===== config.mk =====
export PLATFORM = ihp-sg13g2
export DESIGN_NAME = pipe_hazard_ctrl
export DESIGN_NICKNAME = d
export VERILOG_FILES = /design/src/rtl/pipe_ctrl_pkg.sv /design/src/rtl/pipe_ctrl_dmem_fsm.sv /design/src/rtl/pipe_hazard_ctrl.sv
export SDC_FILE = /design/constraint.sdc
export NUM_CORES = 1
export LEC_CHECK = 0
export CORE_UTILIZATION = 41
export DETAILED_ROUTE_END_ITERATION = 10
export DONT_BUFFER_PORTS = 1
export HOLD_SLACK_MARGIN = 0.08
export SYNTH_ARGS = -nofsm -noshare
export SYNTH_HDL_FRONTEND = slang
export SYNTH_SLANG_ARGS = --single-unit

===== constraint.sdc =====
create_clock -name clk -period 2.6 [get_ports clk]
set_input_delay 0.39 -clock clk [delete_from_list [all_inputs] [get_ports clk]]
set_output_delay 0.39 -clock clk [all_outputs]
set_load 0.01 [all_outputs]

===== src/rtl/pipe_ctrl_pkg.sv =====
// Shared constants and types for the pipeline hazard controller.
package pipe_ctrl_pkg;

  // EX operand source selects
  localparam logic [1:0] FWD_REG = 2'b00;
  localparam logic [1:0] FWD_MEM = 2'b01;
  localparam logic [1:0] FWD_WB  = 2'b10;

  // $zero never produces a hazard or a forward
  localparam logic [4:0] REG_ZERO = 5'd0;

  // Data-memory handshake states
  typedef enum logic {
    M_IDLE = 1'b0,
    M_WAIT = 1'b1
  } dmem_state_t;

endpackage


===== src/rtl/pipe_ctrl_dmem_fsm.sv =====
// Data-memory req/ack sequencer with a sticky wait-timeout flag.
module pipe_ctrl_dmem_fsm #(
  parameter int DMEM_TIMEOUT = 255
) (
  input  logic clk,
  input  logic reset,
  input  logic mem_acc,
  input  logic dmem_ack,
  output logic dmem_req,
  output logic dmem_stall,
  output logic dmem_timeout
);
  import pipe_ctrl_pkg::*;

  dmem_state_t state;
  logic [7:0]  tmo_cnt;

  // Handshake state, wait-cycle counter and sticky timeout flag
  always_ff @(posedge clk or negedge reset) begin
    if (!reset) begin
      state        <= M_IDLE;
      tmo_cnt      <= '0;
      dmem_timeout <= 1'b0;
    end else begin
      case (state)
        M_IDLE: begin
          if (mem_acc && !dmem_ack) state <= M_WAIT;
        end
        M_WAIT: begin
          if (dmem_ack) begin
            state   <= M_IDLE;
            tmo_cnt <= '0;
          end else begin
            if (tmo_cnt != '1) tmo_cnt <= tmo_cnt + 8'd1;
            if (({1'b0, tmo_cnt} + 9'd1) >= 9'(DMEM_TIMEOUT)) dmem_timeout <= 1'b1;
          end
        end
        default: state <= M_IDLE;
      endcase
    end
  end

  // Request and stall are combinational and forced low during reset
  always_comb begin
    dmem_req   = reset & ((state == M_WAIT) | mem_acc);
    dmem_stall = reset & mem_acc & ~dmem_ack;
  end

endmodule


===== src/rtl/pipe_hazard_ctrl.sv =====
// Central stall/flush/forwarding controller for the 5-stage pipeline.
module pipe_hazard_ctrl #(
  parameter int MDU_LAT      = 4,
  parameter int DMEM_TIMEOUT = 255
) (
  input  logic       clk,
  input  logic       reset,
  input  logic       id_valid_i,
  input  logic [4:0] id_rs_i,
  input  logic [4:0] id_rt_i,
  input  logic       ex_valid_i,
  input  logic [4:0] ex_rs_i,
  input  logic [4:0] ex_rt_i,
  input  logic [4:0] ex_rd_i,
  input  logic       ex_reg_wr_i,
  input  logic       ex_mem_to_reg_i,
  input  logic       ex_mdu_op_i,
  input  logic       ex_branch_taken_i,
  input  logic       mem_valid_i,
  input  logic       mem_reg_wr_i,
  input  logic       mem_mem_to_reg_i,
  input  logic       mem_mem_wr_i,
  input  logic [4:0] mem_rd_i,
  input  logic       wb_valid_i,
  input  logic       wb_reg_wr_i,
  input  logic [4:0] wb_rd_i,
  input  logic       dmem_ack_i,
  output logic       dmem_req_o,
  output logic       stall_if_o,
  output logic       stall_id_o,
  output logic       stall_ex_o,
  output logic       stall_mem_o,
  output logic       clr_id_o,
  output logic       clr_ex_o,
  output logic       clr_mem_o,
  output logic       clr_wb_o,
  output logic [1:0] fwd_a_o,
  output logic [1:0] fwd_b_o,
  output logic       mdu_busy_o,
  output logic       dmem_timeout_o
);
  import pipe_ctrl_pkg::*;

  localparam int CW = (MDU_LAT > 2) ? $clog2(MDU_LAT) : 1;

  logic          mem_acc;
  logic          dmem_stall;
  logic [CW-1:0] mdu_cnt;
  logic          mdu_start;
  logic          mdu_stall;
  logic          load_use;
  logic          br_flush;

  assign mem_acc = mem_valid_i & (mem_mem_to_reg_i | mem_mem_wr_i);

  pipe_ctrl_dmem_fsm #(
    .DMEM_TIMEOUT(DMEM_TIMEOUT)
  ) u_dmem (
    .clk          (clk),
    .reset        (reset),
    .mem_acc      (mem_acc),
    .dmem_ack     (dmem_ack_i),
    .dmem_req     (dmem_req_o),
    .dmem_stall   (dmem_stall),
    .dmem_timeout (dmem_timeout_o)
  );

  // MDU occupancy counter; a memory stall freezes it, including at the
  // final count, so a held MDU op in EX cannot restart.
  always_ff @(posedge clk or negedge reset) begin
    if (!reset) begin
      mdu_cnt <= '0;
    end else if (!dmem_stall) begin
      if (mdu_start)            mdu_cnt <= CW'(MDU_LAT - 1);
      else if (mdu_cnt != '0)   mdu_cnt <= mdu_cnt - CW'(1);
    end
  end

  // Hazard detection terms
  always_comb begin
    mdu_start  = ex_valid_i & ex_mdu_op_i & (mdu_cnt == '0) & ~dmem_stall & (MDU_LAT > 1);
    mdu_stall  = reset & (mdu_start | (mdu_cnt > CW'(1)));
    mdu_busy_o = reset & (mdu_stall | (mdu_cnt == CW'(1)));
    load_use   = ex_valid_i & ex_mem_to_reg_i & ex_reg_wr_i & (ex_rd_i != REG_ZERO) &
                 id_valid_i & ((ex_rd_i == id_rs_i) | (ex_rd_i == id_rt_i));
    br_flush   = ex_valid_i & ex_branch_taken_i;
  end

  // Prioritised stall/bubble generation, all low in reset
  always_comb begin
    stall_if_o  = 1'b0;
    stall_id_o  = 1'b0;
    stall_ex_o  = 1'b0;
    stall_mem_o = 1'b0;
    clr_id_o    = 1'b0;
    clr_ex_o    = 1'b0;
    clr_mem_o   = 1'b0;
    clr_wb_o    = 1'b0;
    if (reset) begin
      if (dmem_stall) begin
        stall_if_o  = 1'b1;
        stall_id_o  = 1'b1;
        stall_ex_o  = 1'b1;
        stall_mem_o = 1'b1;
        clr_wb_o    = 1'b1;
      end else if (mdu_stall) begin
        stall_if_o = 1'b1;
        stall_id_o = 1'b1;
        stall_ex_o = 1'b1;
        clr_mem_o  = 1'b1;
      end else if (br_flush) begin
        clr_id_o = 1'b1;
        clr_ex_o = 1'b1;
      end else if (load_use) begin
        stall_if_o = 1'b1;
        stall_id_o = 1'b1;
        clr_ex_o   = 1'b1;
      end
    end
  end

  function automatic logic [1:0] fwd_sel(input logic [4:0] src);
    if (mem_valid_i && mem_reg_wr_i && !mem_mem_to_reg_i && mem_rd_i != REG_ZERO && mem_rd_i == src)
      return FWD_MEM;
    else if (wb_valid_i && wb_reg_wr_i && wb_rd_i != REG_ZERO && wb_rd_i == src)
      return FWD_WB;
    else
      return FWD_REG;
  endfunction

  // EX operand forwarding selects, MEM before WB
  always_comb begin
    fwd_a_o = FWD_REG;
    fwd_b_o = FWD_REG;
    if (reset) begin
      fwd_a_o = fwd_sel(ex_rs_i);
      fwd_b_o = fwd_sel(ex_rt_i);
    end
  end

endmodule


* After elaboration in Yosys (flattened, before gate mapping)
Cells that the tools add are included.
Storage, ports and cells: logic and storage cells 95, input bits 50, output and inout bits 15, bits in registers 12
Operators by class: multiplexer cells 33, bitwise gates (word level) 23, eq/ne operators 8, reductions and logical operators 22, $lt $le $gt $ge 2, add/subtract/negate cells 3
Operator list (count):
- 5-bit equality test | 6
- 1-bit two-way mux | 22
- 2-bit two-way mux | 8
- 8-bit two-way mux | 2
- 1-bit bitwise AND | 15
- 5-bit nonzero test | 3
- 1-bit logical AND | 10
- 8-bit by 1-bit adder with 9-bit output (second input constant) | 1
- 9-bit by 8-bit greater-or-equal comparator with 1-bit output (second input constant) | 1
- 8-bit by 1-bit adder with 8-bit output (second input constant) | 1
- 8-bit != test (second input constant) | 1
- 2-bit nonzero test | 3
- 1-bit bitwise OR | 5
- 2-bit AND reduction | 2
- 1-bit NOT | 3
- 3-bit AND reduction | 1
- 2-bit by 1-bit equality test with 1-bit output (second input constant) | 1
- 2-bit by 1-bit > comparator with 1-bit output (second input constant) | 1
- 1-bit zero test | 2
- 2-bit zero test | 1
- 1-bit case mux with 2 select lines | 1
- 2-bit by 1-bit subtractor with 2-bit output (second input constant) | 1

* Logic depth before layout (Yosys ltp)
Gate-level depths: netlist of run 1.
word-level depth 11, depth in mapped cells 6, depth with buffers taken out 4

* Hierarchy
From an unflattened synthesis of run 1, not the netlist that was laid out.
Unflattened totals: cells, all modules 144, area, all modules 1979.4 um2
By module, submodules not included:
- pipe_hazard_ctrl | sequential area each 98.0 um2, cells each 86, instances 1, area an instance 1037.8 um2
- pipe_ctrl_dmem_fsm | sequential area each 489.9 um2, cells each 58, instances 1, area an instance 941.6 um2

* Worst setup path after synthesis of run 1
No wires, ideal clock.
kind input to output, from in mem_mem_to_reg_i, to out stall_if_o, path buffers 1, setup slack 1.199 ns, stages on the path 5, data required time 2.210 ns, arrival time 1.011 ns, cell sequence o21ai_1 nor3_2 nor2b_1 o21ai_1 buf_1
Between the ends: word-level cells in the longest chain between the ends 11
RTL lines:
- from (decl) | line pipe_hazard_ctrl.sv:21 | input logic mem_mem_to_reg_i,
- 1-bit bitwise OR (*) | line pipe_hazard_ctrl.sv:54 | assign mem_acc = mem_valid_i & (mem_mem_to_reg_i | mem_mem_wr_i);
- 1-bit bitwise AND (*) | line pipe_hazard_ctrl.sv:54
- 1-bit bitwise AND (*) (2 in a row) | line pipe_ctrl_dmem_fsm.sv:46 | dmem_stall = reset & mem_acc & ~dmem_ack;
- 1-bit NOT (no source line)
- 1-bit bitwise AND | line pipe_hazard_ctrl.sv:81 | mdu_start = ex_valid_i & ex_mdu_op_i & (mdu_cnt == '0) & ~dmem_stall & (MDU_LAT > 1);
- 1-bit bitwise OR | line pipe_hazard_ctrl.sv:82 | mdu_stall = reset & (mdu_start | (mdu_cnt > CW'(1)));
- 1-bit bitwise AND | line pipe_hazard_ctrl.sv:82
- 1-bit two-way mux
- 1-bit two-way mux (*) (2 in a row)
- to (decl) | line pipe_hazard_ctrl.sv:29 | output logic stall_if_o,
Every way passes the cells marked *; elsewhere a longest branch is shown, timed or not.

* Worst setup path in the final report of run 1
from in mem_mem_to_reg_i, to out mdu_busy_o
Between the ends: word-level cells in the longest chain between the ends 10
RTL lines:
- 1-bit bitwise OR | line pipe_hazard_ctrl.sv:54
- 1-bit bitwise AND | line pipe_hazard_ctrl.sv:54
- 1-bit bitwise AND (2 in a row) | line pipe_ctrl_dmem_fsm.sv:46
- 1-bit NOT (no source line)
- 1-bit bitwise AND | line pipe_hazard_ctrl.sv:81
- 1-bit bitwise OR | line pipe_hazard_ctrl.sv:82
- 1-bit bitwise AND | line pipe_hazard_ctrl.sv:82
- 1-bit bitwise OR | line pipe_hazard_ctrl.sv:83 | mdu_busy_o = reset & (mdu_stall | (mdu_cnt == CW'(1)));
- 1-bit bitwise AND | line pipe_hazard_ctrl.sv:83
- to (decl) | line pipe_hazard_ctrl.sv:39 | output logic mdu_busy_o,
No other way between the ends.

==> results.md, run 1 <==
- Outcome: completed
- Seq/Total Area, Yosys: 0.286
- Max_cap viols: 0
- Dpl ws: between 1000 and 1500 ps
- Actual slew at the worst max-slew pin: 288 ps
- Netlist Area Pre-Place: 0.00206 mm²
- Fmax: ~660 MHz
- Via count: 1071
- R2r setup slk: approximately 1400 ps
- N_taps: 0
- Clk sinks: 12
- Share of layout cells above drive strength 1: 0.0464
- Longest Clk Path Bufs: 2
- Global-route wire length before repair: 7.23 mm
- Num rows: 18
- Post-DP HPWL: ~4 mm
- Clock root cell: buf_4
- Area of the multi-input gates: 0.00135 mm²
- Final critical-path share of the clock period: 0.581
- # fillers: 316
- Mapped Avg Cell Area: 13.6 µm²
- Register bit total from synthesis: 12
- Synth top area cells: dfrbpq_1 29%, xor2_1 14%, xnor2_1 7.1%, nor4_1 5.3%, nand3_1 4.9%
- Max Slew Vio Count: 0
- Vias in the first global route: between 1000 and 1500
- Skew-Pair Late Insertion Delay: 170 ps
- Placed inst area: ~0.002 mm²
- Wl on Metal2: 2.76 mm
- Synth Net Count: 201
- Antenna violations before repair: 0
- Pre-antenna DRT Iters: 4
- Crit path kind: primary input to output port
- P&R area growth vs syn: 0.264%
- Worst R2R Start: u_dmem.tmo_cnt[1]$_DFFE_PN0P_
- DIE AREA: 0.0112 mm²
- Most area-hungry cell type in the Yosys netlist: dfrbpq_1
- Total grt overflow: 0
- Startpoint Class: primary input
- Final Hold Vio Count: 0
- WP depth: 5
- Data arrival, critical path: 1120 ps
- Final Power: 0.000440 W
- Iteration-0 DRC count of the detailed router: between 80 and 90
- CTS Hold Bufs: 0
- Pleak: 174 nW
- Final worst slack: approximately 1100 ps
- Synth Warn #: 1
- Die width: 106 µm
- Metal4 wire length: 78 µm
- Top sig layer: Metal4
- Final setup viols: 0
- Final estimated routing congestion in global placement: about 0.55
- Post-route DRC: 0
- Boundary pin count: 65
- Critical path's most frequent cell: o21ai_1
- Critical Path End: mdu_busy_o
- Worst reg2reg path endpoint: u_dmem.tmo_cnt[3]$_DFFE_PN0P_
- Critical path startpoint: mem_mem_to_reg_i
- Crit. End Element: output port
- Layout Skew: 2.63 ps
- Reg clk slew, reported paths: 50 ps
- Setup Total Neg Slack: 0 ps
- Critical path peak fanout: 6
- Peak supply drop: 0.00105 V
- Synth Flop Type: dfrbpq_1
- Most numerous cell in the Yosys netlist: xor2_1
- Crit-path max cell delay: 200 ps
- Metal3 routed WL: 1.74 mm
- Drt total wl: 4.58 mm
- Final #Nets: 203
- Number of CTS-inserted buffers: 3
- Fin cells: approximately 150
- Starting density of the core: 0.429
- Drt wl/cell: 30.3 µm
- Type of the tightest min-delay check: primary input to flop
- Slowest CP cell: o21ai_1
- Core Area: 0.00480 mm²
- WP buf/inv: 1
- Top-area cell type share of the netlist area: 0.286
- Register area: 588 µm²
- Final Critical Period: 1510 ps
- PwrDens: 213 mW/mm²
- Commonest cells post-synth: 20 x xor2_1, 12 x dfrbpq_1, 12 x inv_1
- Setup bufs post-CTS: 0
- CP top delay family: compound AO/OA/AOI/OAI gates
- Die Y: 106 µm
- Placed Instances: 148
- Vias/cell: 7.09
- R2R cell count: 4
- Max-fanout violation count: 0
- RSZ-0062 raised after global routing: false
- # diodes: 0
- CP required: 2210 ps
- Slew HR: 0.885
- Final Instance Area: 0.00206 mm²
- H-tree levels: 1
- Port Buffers: 0
- CTS tree: done
- Largest net degree at the start of global routing: 20
- Antenna viol nets, final: 0
- Post-CTS sizing: 0
- GRT Overall Usage: 0.0581
- Post-synthesis cell type count: 27
- Mapped Cells: 151
- Critical path, cell by cell: o21ai_1 > nor3_2 > buf_1 > o21ai_1 > and2_1
[where the power goes]
group	switching, W	internal (W)
registers	0.0000135	0.000271
logic	0.0000361	0.0000372
clock network	0.0000394	0.0000425
total	0.0000890	0.000351
[sequential cells by signal, indices dropped and copies added, names as in the netlist]
name / cells
u_dmem.tmo_cnt: 8
u_dmem.state: 1
mdu_cnt: 2
u_dmem.dmem_timeout: 1
[worst register-to-register path: stages, from the launching register on]
cell      delay (ps)
dfrbpq_1         240
nand3_1          280
or4_1            350
nand3_1           80
a21o_1           100
[cell type report]
class | count | share of cell area
Clock buffer | 3 | 0.0211
Inverter | 12 | 0.0317
Multi-Input combinational cell | 122 | 0.655
Sequential cell | 12 | 0.285
Timing Repair Buffer | 2 | 0.00704
[placed cells by master, fill, tap and decap left out, drive strengths merged]
| cell | instances |
|---|---|
| mux2 | 1 |
| or3 | 1 |
| buf | 5 |
| o21ai | 7 |
| nand2 | 9 |
| nor4 | 10 |
| nor2 | 6 |
| or4 | 1 |
| a21oi | 5 |
| nand3 | 11 |
| dfrbpq | 12 |
| inv | 12 |
| a22oi | 3 |
| nor3 | 12 |
| xnor2 | 10 |
| and2 | 4 |
| xor2 | 20 |
| nand2b | 2 |
| nor2b | 1 |
| nand4 | 4 |
| nand3b | 5 |
| or2 | 3 |
| a21o | 7 |
[metal layers]
| layer | vias to the layer above | track usage |
|---|---|---|
| Metal5 | - | 0 |
| Metal4 | 0 | 0 |
| Metal3 | 25 | 0.0821 |
| Metal2 | 510 | 0.160 |
| Metal1 | 536 | - |
[per-stage QoR]
| stage | hold slack [ps] | util |
|---|---|---|
| 6_report | 264 | 0.430 |
| 4_1_cts | 260 | 0.430 |
| 3_5_place_dp | 288 | 0.421 |
| 3_3_place_gp | 283 | 0.421 |
| 2_1_floorplan | 264 | - |
| 5_1_grt | 254 | 0.430 |
[worst min-delay path by stage]
stage	from	end	slack, ps	cells after the start
floorplan	u_dmem.tmo_cnt[6]$_DFFE_PN0P_	u_dmem.tmo_cnt[6]$_DFFE_PN0P_	260	2
global placement	u_dmem.tmo_cnt[6]$_DFFE_PN0P_	u_dmem.tmo_cnt[6]$_DFFE_PN0P_	280	2
detailed placement	u_dmem.tmo_cnt[6]$_DFFE_PN0P_	u_dmem.tmo_cnt[6]$_DFFE_PN0P_	290	2
CTS	dmem_ack_i	u_dmem.state$_DFF_PN0_	260	1
global route	dmem_ack_i	u_dmem.state$_DFF_PN0_	250	1
finish	dmem_ack_i	u_dmem.state$_DFF_PN0_	260	1
[cells by family (layout without fill, tap and decap cells)]
group | count (synthesis) | after routing | synth area share
AO/OA/AOI/OAI | 22 | 22 | 0.115
XOR/XNOR | 30 | 30 | 0.212
buffers and inverters | 17 | 17 | 0.0573
flip-flops | 12 | 12 | 0.286
multiplexers | 1 | 1 | 0.00970
AND/OR/NAND/NOR | 69 | 69 | 0.321
Note: power is estimated with default switching activity, not from simulation.
==> inputs of run 2 (changes only) <==
ABC_AREA = 1   (was not set)
clock period = 1.32 ns   (was 2.6 ns; I/O delays follow)
==> run 2 against run 1 <==
Against the previous run:
- sequential power rose by 100%
- via count decreased by 4.1%
- count of clock-buffer cells in the layout stayed put
- first-iteration DRC count shrank 63%
- synthesized cell count increased by 8.6%
- die area increased by 0.53%
==> results.md, run 2 <==
- Crit. End Element: output port
- Die width: around 110 µm
- Final setup viols: 0
- RSZ-0062 raised after global routing: false
- Worst Hold Depth: 1
- Pleak: 170 nW
- Largest regs: u_dmem.tmo_cnt x8, mdu_cnt x2
- Via count: 1027
- Mapped Avg Cell Area: 12.6 µm²
- Drt total wl: 4.29 mm
- Most numerous cell in the Yosys netlist: nor2_1
- Antenna violations before repair: 0
- Clk sinks: 12
- H-tree levels: 1
- Pre-antenna DRT Iters: 4
- Final Critical Period: 1200 ps
- Vias/cell: 6.15
- Final #Nets: 219
- Data arrival, critical path: 1000 ps
- Synth Flop Type: dfrbpq_1
- Crit path kind: flop to output port
- Core Area: 0.00480 mm²
- Seq/Total Area, Yosys: 0.283
- Synth Warn #: 1
- Max Slew Vio Count: 0
- Min Hold Slack: 106 ps
- Antenna viol nets, final: 0
- WP depth: 7
- Synth Net Count: 214
- WP buf/inv: 0
- Share of layout cells above drive strength 1: 0.120
- Die Y: 106 µm
- Final critical-path share of the clock period: 0.907
- Netlist Area Pre-Place: 0.00207 mm²
- Iteration-0 DRC count of the detailed router: 33
- Crit-path max cell delay: 210 ps
- Starting density of the core: 0.432
- Boundary pin count: 65
- Commonest non-fill, non-tap cell in the layout: nor2_1
- Max_cap viols: 0
- GRT Overall Usage: 0.0547
- Post-synthesis cell type count: 27
- Synth top area cells: dfrbpq_1 28%, xor2_1 12%, xnor2_1 9.8%, nor2_1 8.0%, nand2_1 7.3%
- Setup Total Neg Slack: 0 ps
- Most frequent cells in the layout: 23 x nor2_1, 21 x nand2_1, 17 x xor2_1
- Post-route DRC: 0
- Biggest register: u_dmem.tmo_cnt
- CP required: 1120 ps
- CP top delay family: simple AND/OR/NAND/NOR gates
- Critical path's most frequent cell: nand2_1
- Vias in the first global route: 1067
- Total grt overflow: 0
- Critical path, cell by cell: nor2_1 > nand3_1 > nand2b_2 > nand2_1 > a21oi_2 > nand2_1 > a21oi_1
- Layout Skew: approximately 0.6 ps
- Largest net degree at the start of global routing: 20
- Final estimated routing congestion in global placement: between 0.6 and 0.7
- Outcome: completed
- Peak supply drop: 0.00186 V
- Max reg flops: 8
- N_taps: 0
- PwrDens: about 430 mW/mm²
- Slew HR: 0.925
- Register bit total from synthesis: 12
- Longest Clk Path Bufs: 2
- Num rows: 18
- Max-fanout violation count: 0
- Post-DP HPWL: 3.72 mm
- R2R cell count: 11
- Commonest cells post-synth: 23 x nor2_1, 21 x nand2_1, 17 x xor2_1
- Number of CTS-inserted buffers: 3
- # diodes: 0
- CTS tree: done
- Mapped Cells: 164
- Actual slew at the worst max-slew pin: 187 ps
- Type of the tightest min-delay check: primary input to flop
- Reg clk slew, reported paths: ~50 ps
- Final Power: ~0.00092 W
- Fmax: 836 MHz
- Port Buffers: 0
- Skew-Pair Late Insertion Delay: 180 ps
- Most area-hungry cell type in the Yosys netlist: dfrbpq_1
- Clock root cell: buf_4
- P&R area growth vs syn: 2.80%
- Drt wl/cell: 25.7 µm
- Startpoint Class: flop
- DIE AREA: 0.0113 mm²
- Top-area cell type share of the netlist area: 0.283
- Slowest CP cell: dfrbpq_1
- Global-route wire length before repair: about 6.6 mm
- Final Hold Vio Count: 0
- Critical path peak fanout: 3
-- run 2: worst paths after layout --
kind / start / endpoint / slack [ps]
setup / recovery: mdu_cnt[0]$_DFFE_PN0P_ / clr_ex_o / 120
hold / removal: dmem_ack_i / u_dmem.tmo_cnt[7]$_DFFE_PN0P_ / 110
setup reg to reg: u_dmem.tmo_cnt[1]$_DFFE_PN0P_ / u_dmem.tmo_cnt[1]$_DFFE_PN0P_ / 170
hold reg to reg: u_dmem.tmo_cnt[7]$_DFFE_PN0P_ / u_dmem.tmo_cnt[7]$_DFFE_PN0P_ / 300
max in group asynchronous: reset / u_dmem.dmem_timeout$_DFFE_PN0P_ / 1180
min in group asynchronous: reset / mdu_cnt[0]$_DFFE_PN0P_ / 120
-- run 2: stage by stage --
step | util | cell area, µm² | std cells | setup slack [ps]
global placement | 0.430 | 2070 | 163 | 200
finish | 0.444 | 2130 | 167 | 123
floorplan | - | 2070 | 164 | 279
CTS | 0.443 | 2130 | 167 | 71.3
detailed placement | 0.430 | 2070 | 163 | 170
global route | 0.444 | 2130 | 167 | 30.7
-- run 2: cell families after synthesis --
group / after synthesis / synth area share
AND/OR/NAND/NOR: 86 / 0.363
XOR/XNOR: 31 / 0.217
buffers and inverters: 18 / 0.0586
AO/OA/AOI/OAI: 17 / 0.0778
flip-flops: 12 / 0.283
-- run 2: layout make-up --
type / count / area (µm²)
fill: 318 / 2670
multi-input combinational: 134 / 1370
sequential: 12 / 588
inverter: 15 / 83.5
timing repair buffer: 3 / 47.2
clock buffer: 3 / 43.5
-- run 2: what timing repair did --
action                                 4_1_cts  5_1_grt
setup buffers                                0        0
setup endpoints to repair                    0        2
hold buffers                                 1        0
endpoints found under the hold margin        1        0
gates resized for setup                      0        1
-- run 2: metal layers --
layer,up-vias,part of all wire,track usage,wire length [µm]
Metal4,0,0.015,0,63
Metal5,-,0,0,0
Metal3,16,0.42,0.0818,1790
Metal1,545,-,-,-
Metal2,466,0.57,0.145,2430
-- run 2: report_power, final --
group | switching [W] | internal, W
logic | 0.000100 | 0.0000839
clock network | 0.0000828 | 0.0000838
registers | 0.0000230 | 0.000544
==> inputs of run 3 (changes only) <==
PLACE_DENSITY_LB_ADDON = 0.1   (was not set)
==> run 3 against run 2 <==
Against the previous run:
- maximum frequency grew 0.48%
- critical endpoint is now clr_id_o
- largest power group unchanged
- via count decreased by 4.1%
- critical path type unchanged
- sequential cell count stayed put
- non-clock buffer count is the same
==> results.md, run 3 (same netlist as run 2, synthesis figures left out) <==
- DIE AREA: 0.0113 mm²
- Final estimated routing congestion in global placement: 0.589
- Antenna viol nets, final: 0
- Outcome: completed
- Number of CTS-inserted buffers: 3
- Fmax: 840 MHz
- Starting density of the core: 0.432
- Share of layout cells above drive strength 1: 0.120
- Max reg flops: 8
- Type of the tightest min-delay check: primary input to flop
- Drt wl/cell: 25.6 µm
- Boundary pin count: 65
- Clk sinks: 12
- Fin cells: 167
- Final setup viols: 0
- Most frequent cells in the layout: 23 x nor2_1, 21 x nand2_1, 17 x xor2_1
- # diodes: 0
- N_taps: 0
- Final Critical Period: 1190 ps
- Drt total wl: 4.27 mm
- Final critical-path share of the clock period: 0.902
- Crit path kind: flop to output port
- Max Slew Vio Count: 0
- Global-route wire length before repair: 6.57 mm
- Layout Skew: about 3.4 ps
- Crit. End Element: output port
- Clock root cell: buf_4
- Slew HR: 0.919
- Antenna violations before repair: 0
- Vias in the first global route: 1049
- Via count: 985
- Pleak: 176 nW
- Total grt overflow: 0
- Num rows: 18
- Final Hold Vio Count: 0
- Largest net degree at the start of global routing: 20
- Peak supply drop: 0.00370 V
- Actual slew at the worst max-slew pin: 203 ps
- GRT Overall Usage: 0.0543
- Startpoint Class: flop
- Pre-antenna DRT Iters: 4
- Die width: 106 µm
- Post-route DRC: 0
- Critical path peak fanout: 3
- Max-fanout violation count: 0
- Post-DP HPWL: about 3.7 mm
- Placed Instances: 163
- H-tree levels: 1
- Data arrival, critical path: roughly 1000 ps
- Die Y: 106 µm
- CP required: about 1100 ps
- Vias/cell: 5.90
- Setup Total Neg Slack: 0 ps
- Biggest register: u_dmem.tmo_cnt
- Reg clk slew, reported paths: 40 ps
- Iteration-0 DRC count of the detailed router: 28
- CTS tree: done
- Final Util: 0.442
- Commonest non-fill, non-tap cell in the layout: nor2_1
- Max_cap viols: 0
- Final #Nets: approximately 220
- Largest regs: u_dmem.tmo_cnt x8, mdu_cnt x2
- P&R area growth vs syn: 2.36%
- Port Buffers: 0
- Core Area: 0.00480 mm²
- PwrDens: roughly 430 mW/mm²
- RSZ-0062 raised after global routing: false
- Longest Clk Path Bufs: 2
- Skew-Pair Late Insertion Delay: 170 ps
==> run 3: changes by cell type in the layout (fill, tap and decap cells not counted) <==
cell / change
buf_4: +1
buf_8: -1
==> run 3: where the power goes <==
part / internal, W / switching [W] / total (W)
sequential: 0.000544 / 0.0000219 / 0.000566
clock: 0.0000837 / 0.0000766 / 0.000160
combinational: 0.0000820 / 0.000101 / 0.000183
==> run 3: final timing paths <==
check | from | endpoint | slack, ps | depth (start not counted)
min | dmem_ack_i | u_dmem.tmo_cnt[7]$_DFFE_PN0P_ | 110 | 1
max in group asynchronous | reset | u_dmem.state$_DFF_PN0_ | 1170 | 0
max | mdu_cnt[0]$_DFFE_PN0P_ | clr_id_o | 130 | 7
min in group asynchronous | reset | u_dmem.tmo_cnt[4]$_DFFE_PN0P_ | 120 | 0
min reg2reg | u_dmem.tmo_cnt[6]$_DFFE_PN0P_ | u_dmem.tmo_cnt[6]$_DFFE_PN0P_ | 300 | 2
max reg2reg | u_dmem.tmo_cnt[1]$_DFFE_PN0P_ | u_dmem.tmo_cnt[2]$_DFFE_PN0P_ | 170 | 11
==> run 3: repair_timing <==
action / CTS / global route
setup buffers: 0 / 0
resized for setup: 0 / 1
endpoints found under the hold margin: 1 / 0
hold buffers: 1 / 0
endpoints found under the setup margin: 0 / 2
==> run 3: area by class of cell <==
cell class	count	area (µm²)
Clock buffer	3	43.5
Fill cell	295	2680
Inverter	15	83.5
Multi-Input combinational cell	134	1370
Sequential cell	12	588
Timing Repair Buffer	3	38.1
==> run 3: metrics by stage <==
stage	setup slack (ps)	total power (W)	hold WS, ps	cell area, µm²
global placement	179	0.000746	260	2060
global route	23.4	0.000959	96.6	2120
floorplan	279	0.000722	254	2070
detailed placement	165	0.000753	262	2060
finish	129	0.000910	105	2120
CTS	72.9	0.000920	102	2120
==> run 3: worst max-delay path, stage by stage, from the launching register on <==
cell and delay [ps]:
dfrbpq_1 200, nor2_1 60, nand3_1 40, nand2b_2 90, nand2_1 100, a21oi_2 110, nand2_1 80, nor2_1 130
==> run 3: per-layer routing <==
layer | GRT usage | routed length (µm) | vias to the layer above
Metal3 | 0.0867 | 1930 | 12
Metal4 | 0.00263 | 86 | 0
Metal1 | - | - | 550
Metal5 | 0 | 0 | -
Metal2 | 0.134 | 2250 | 423
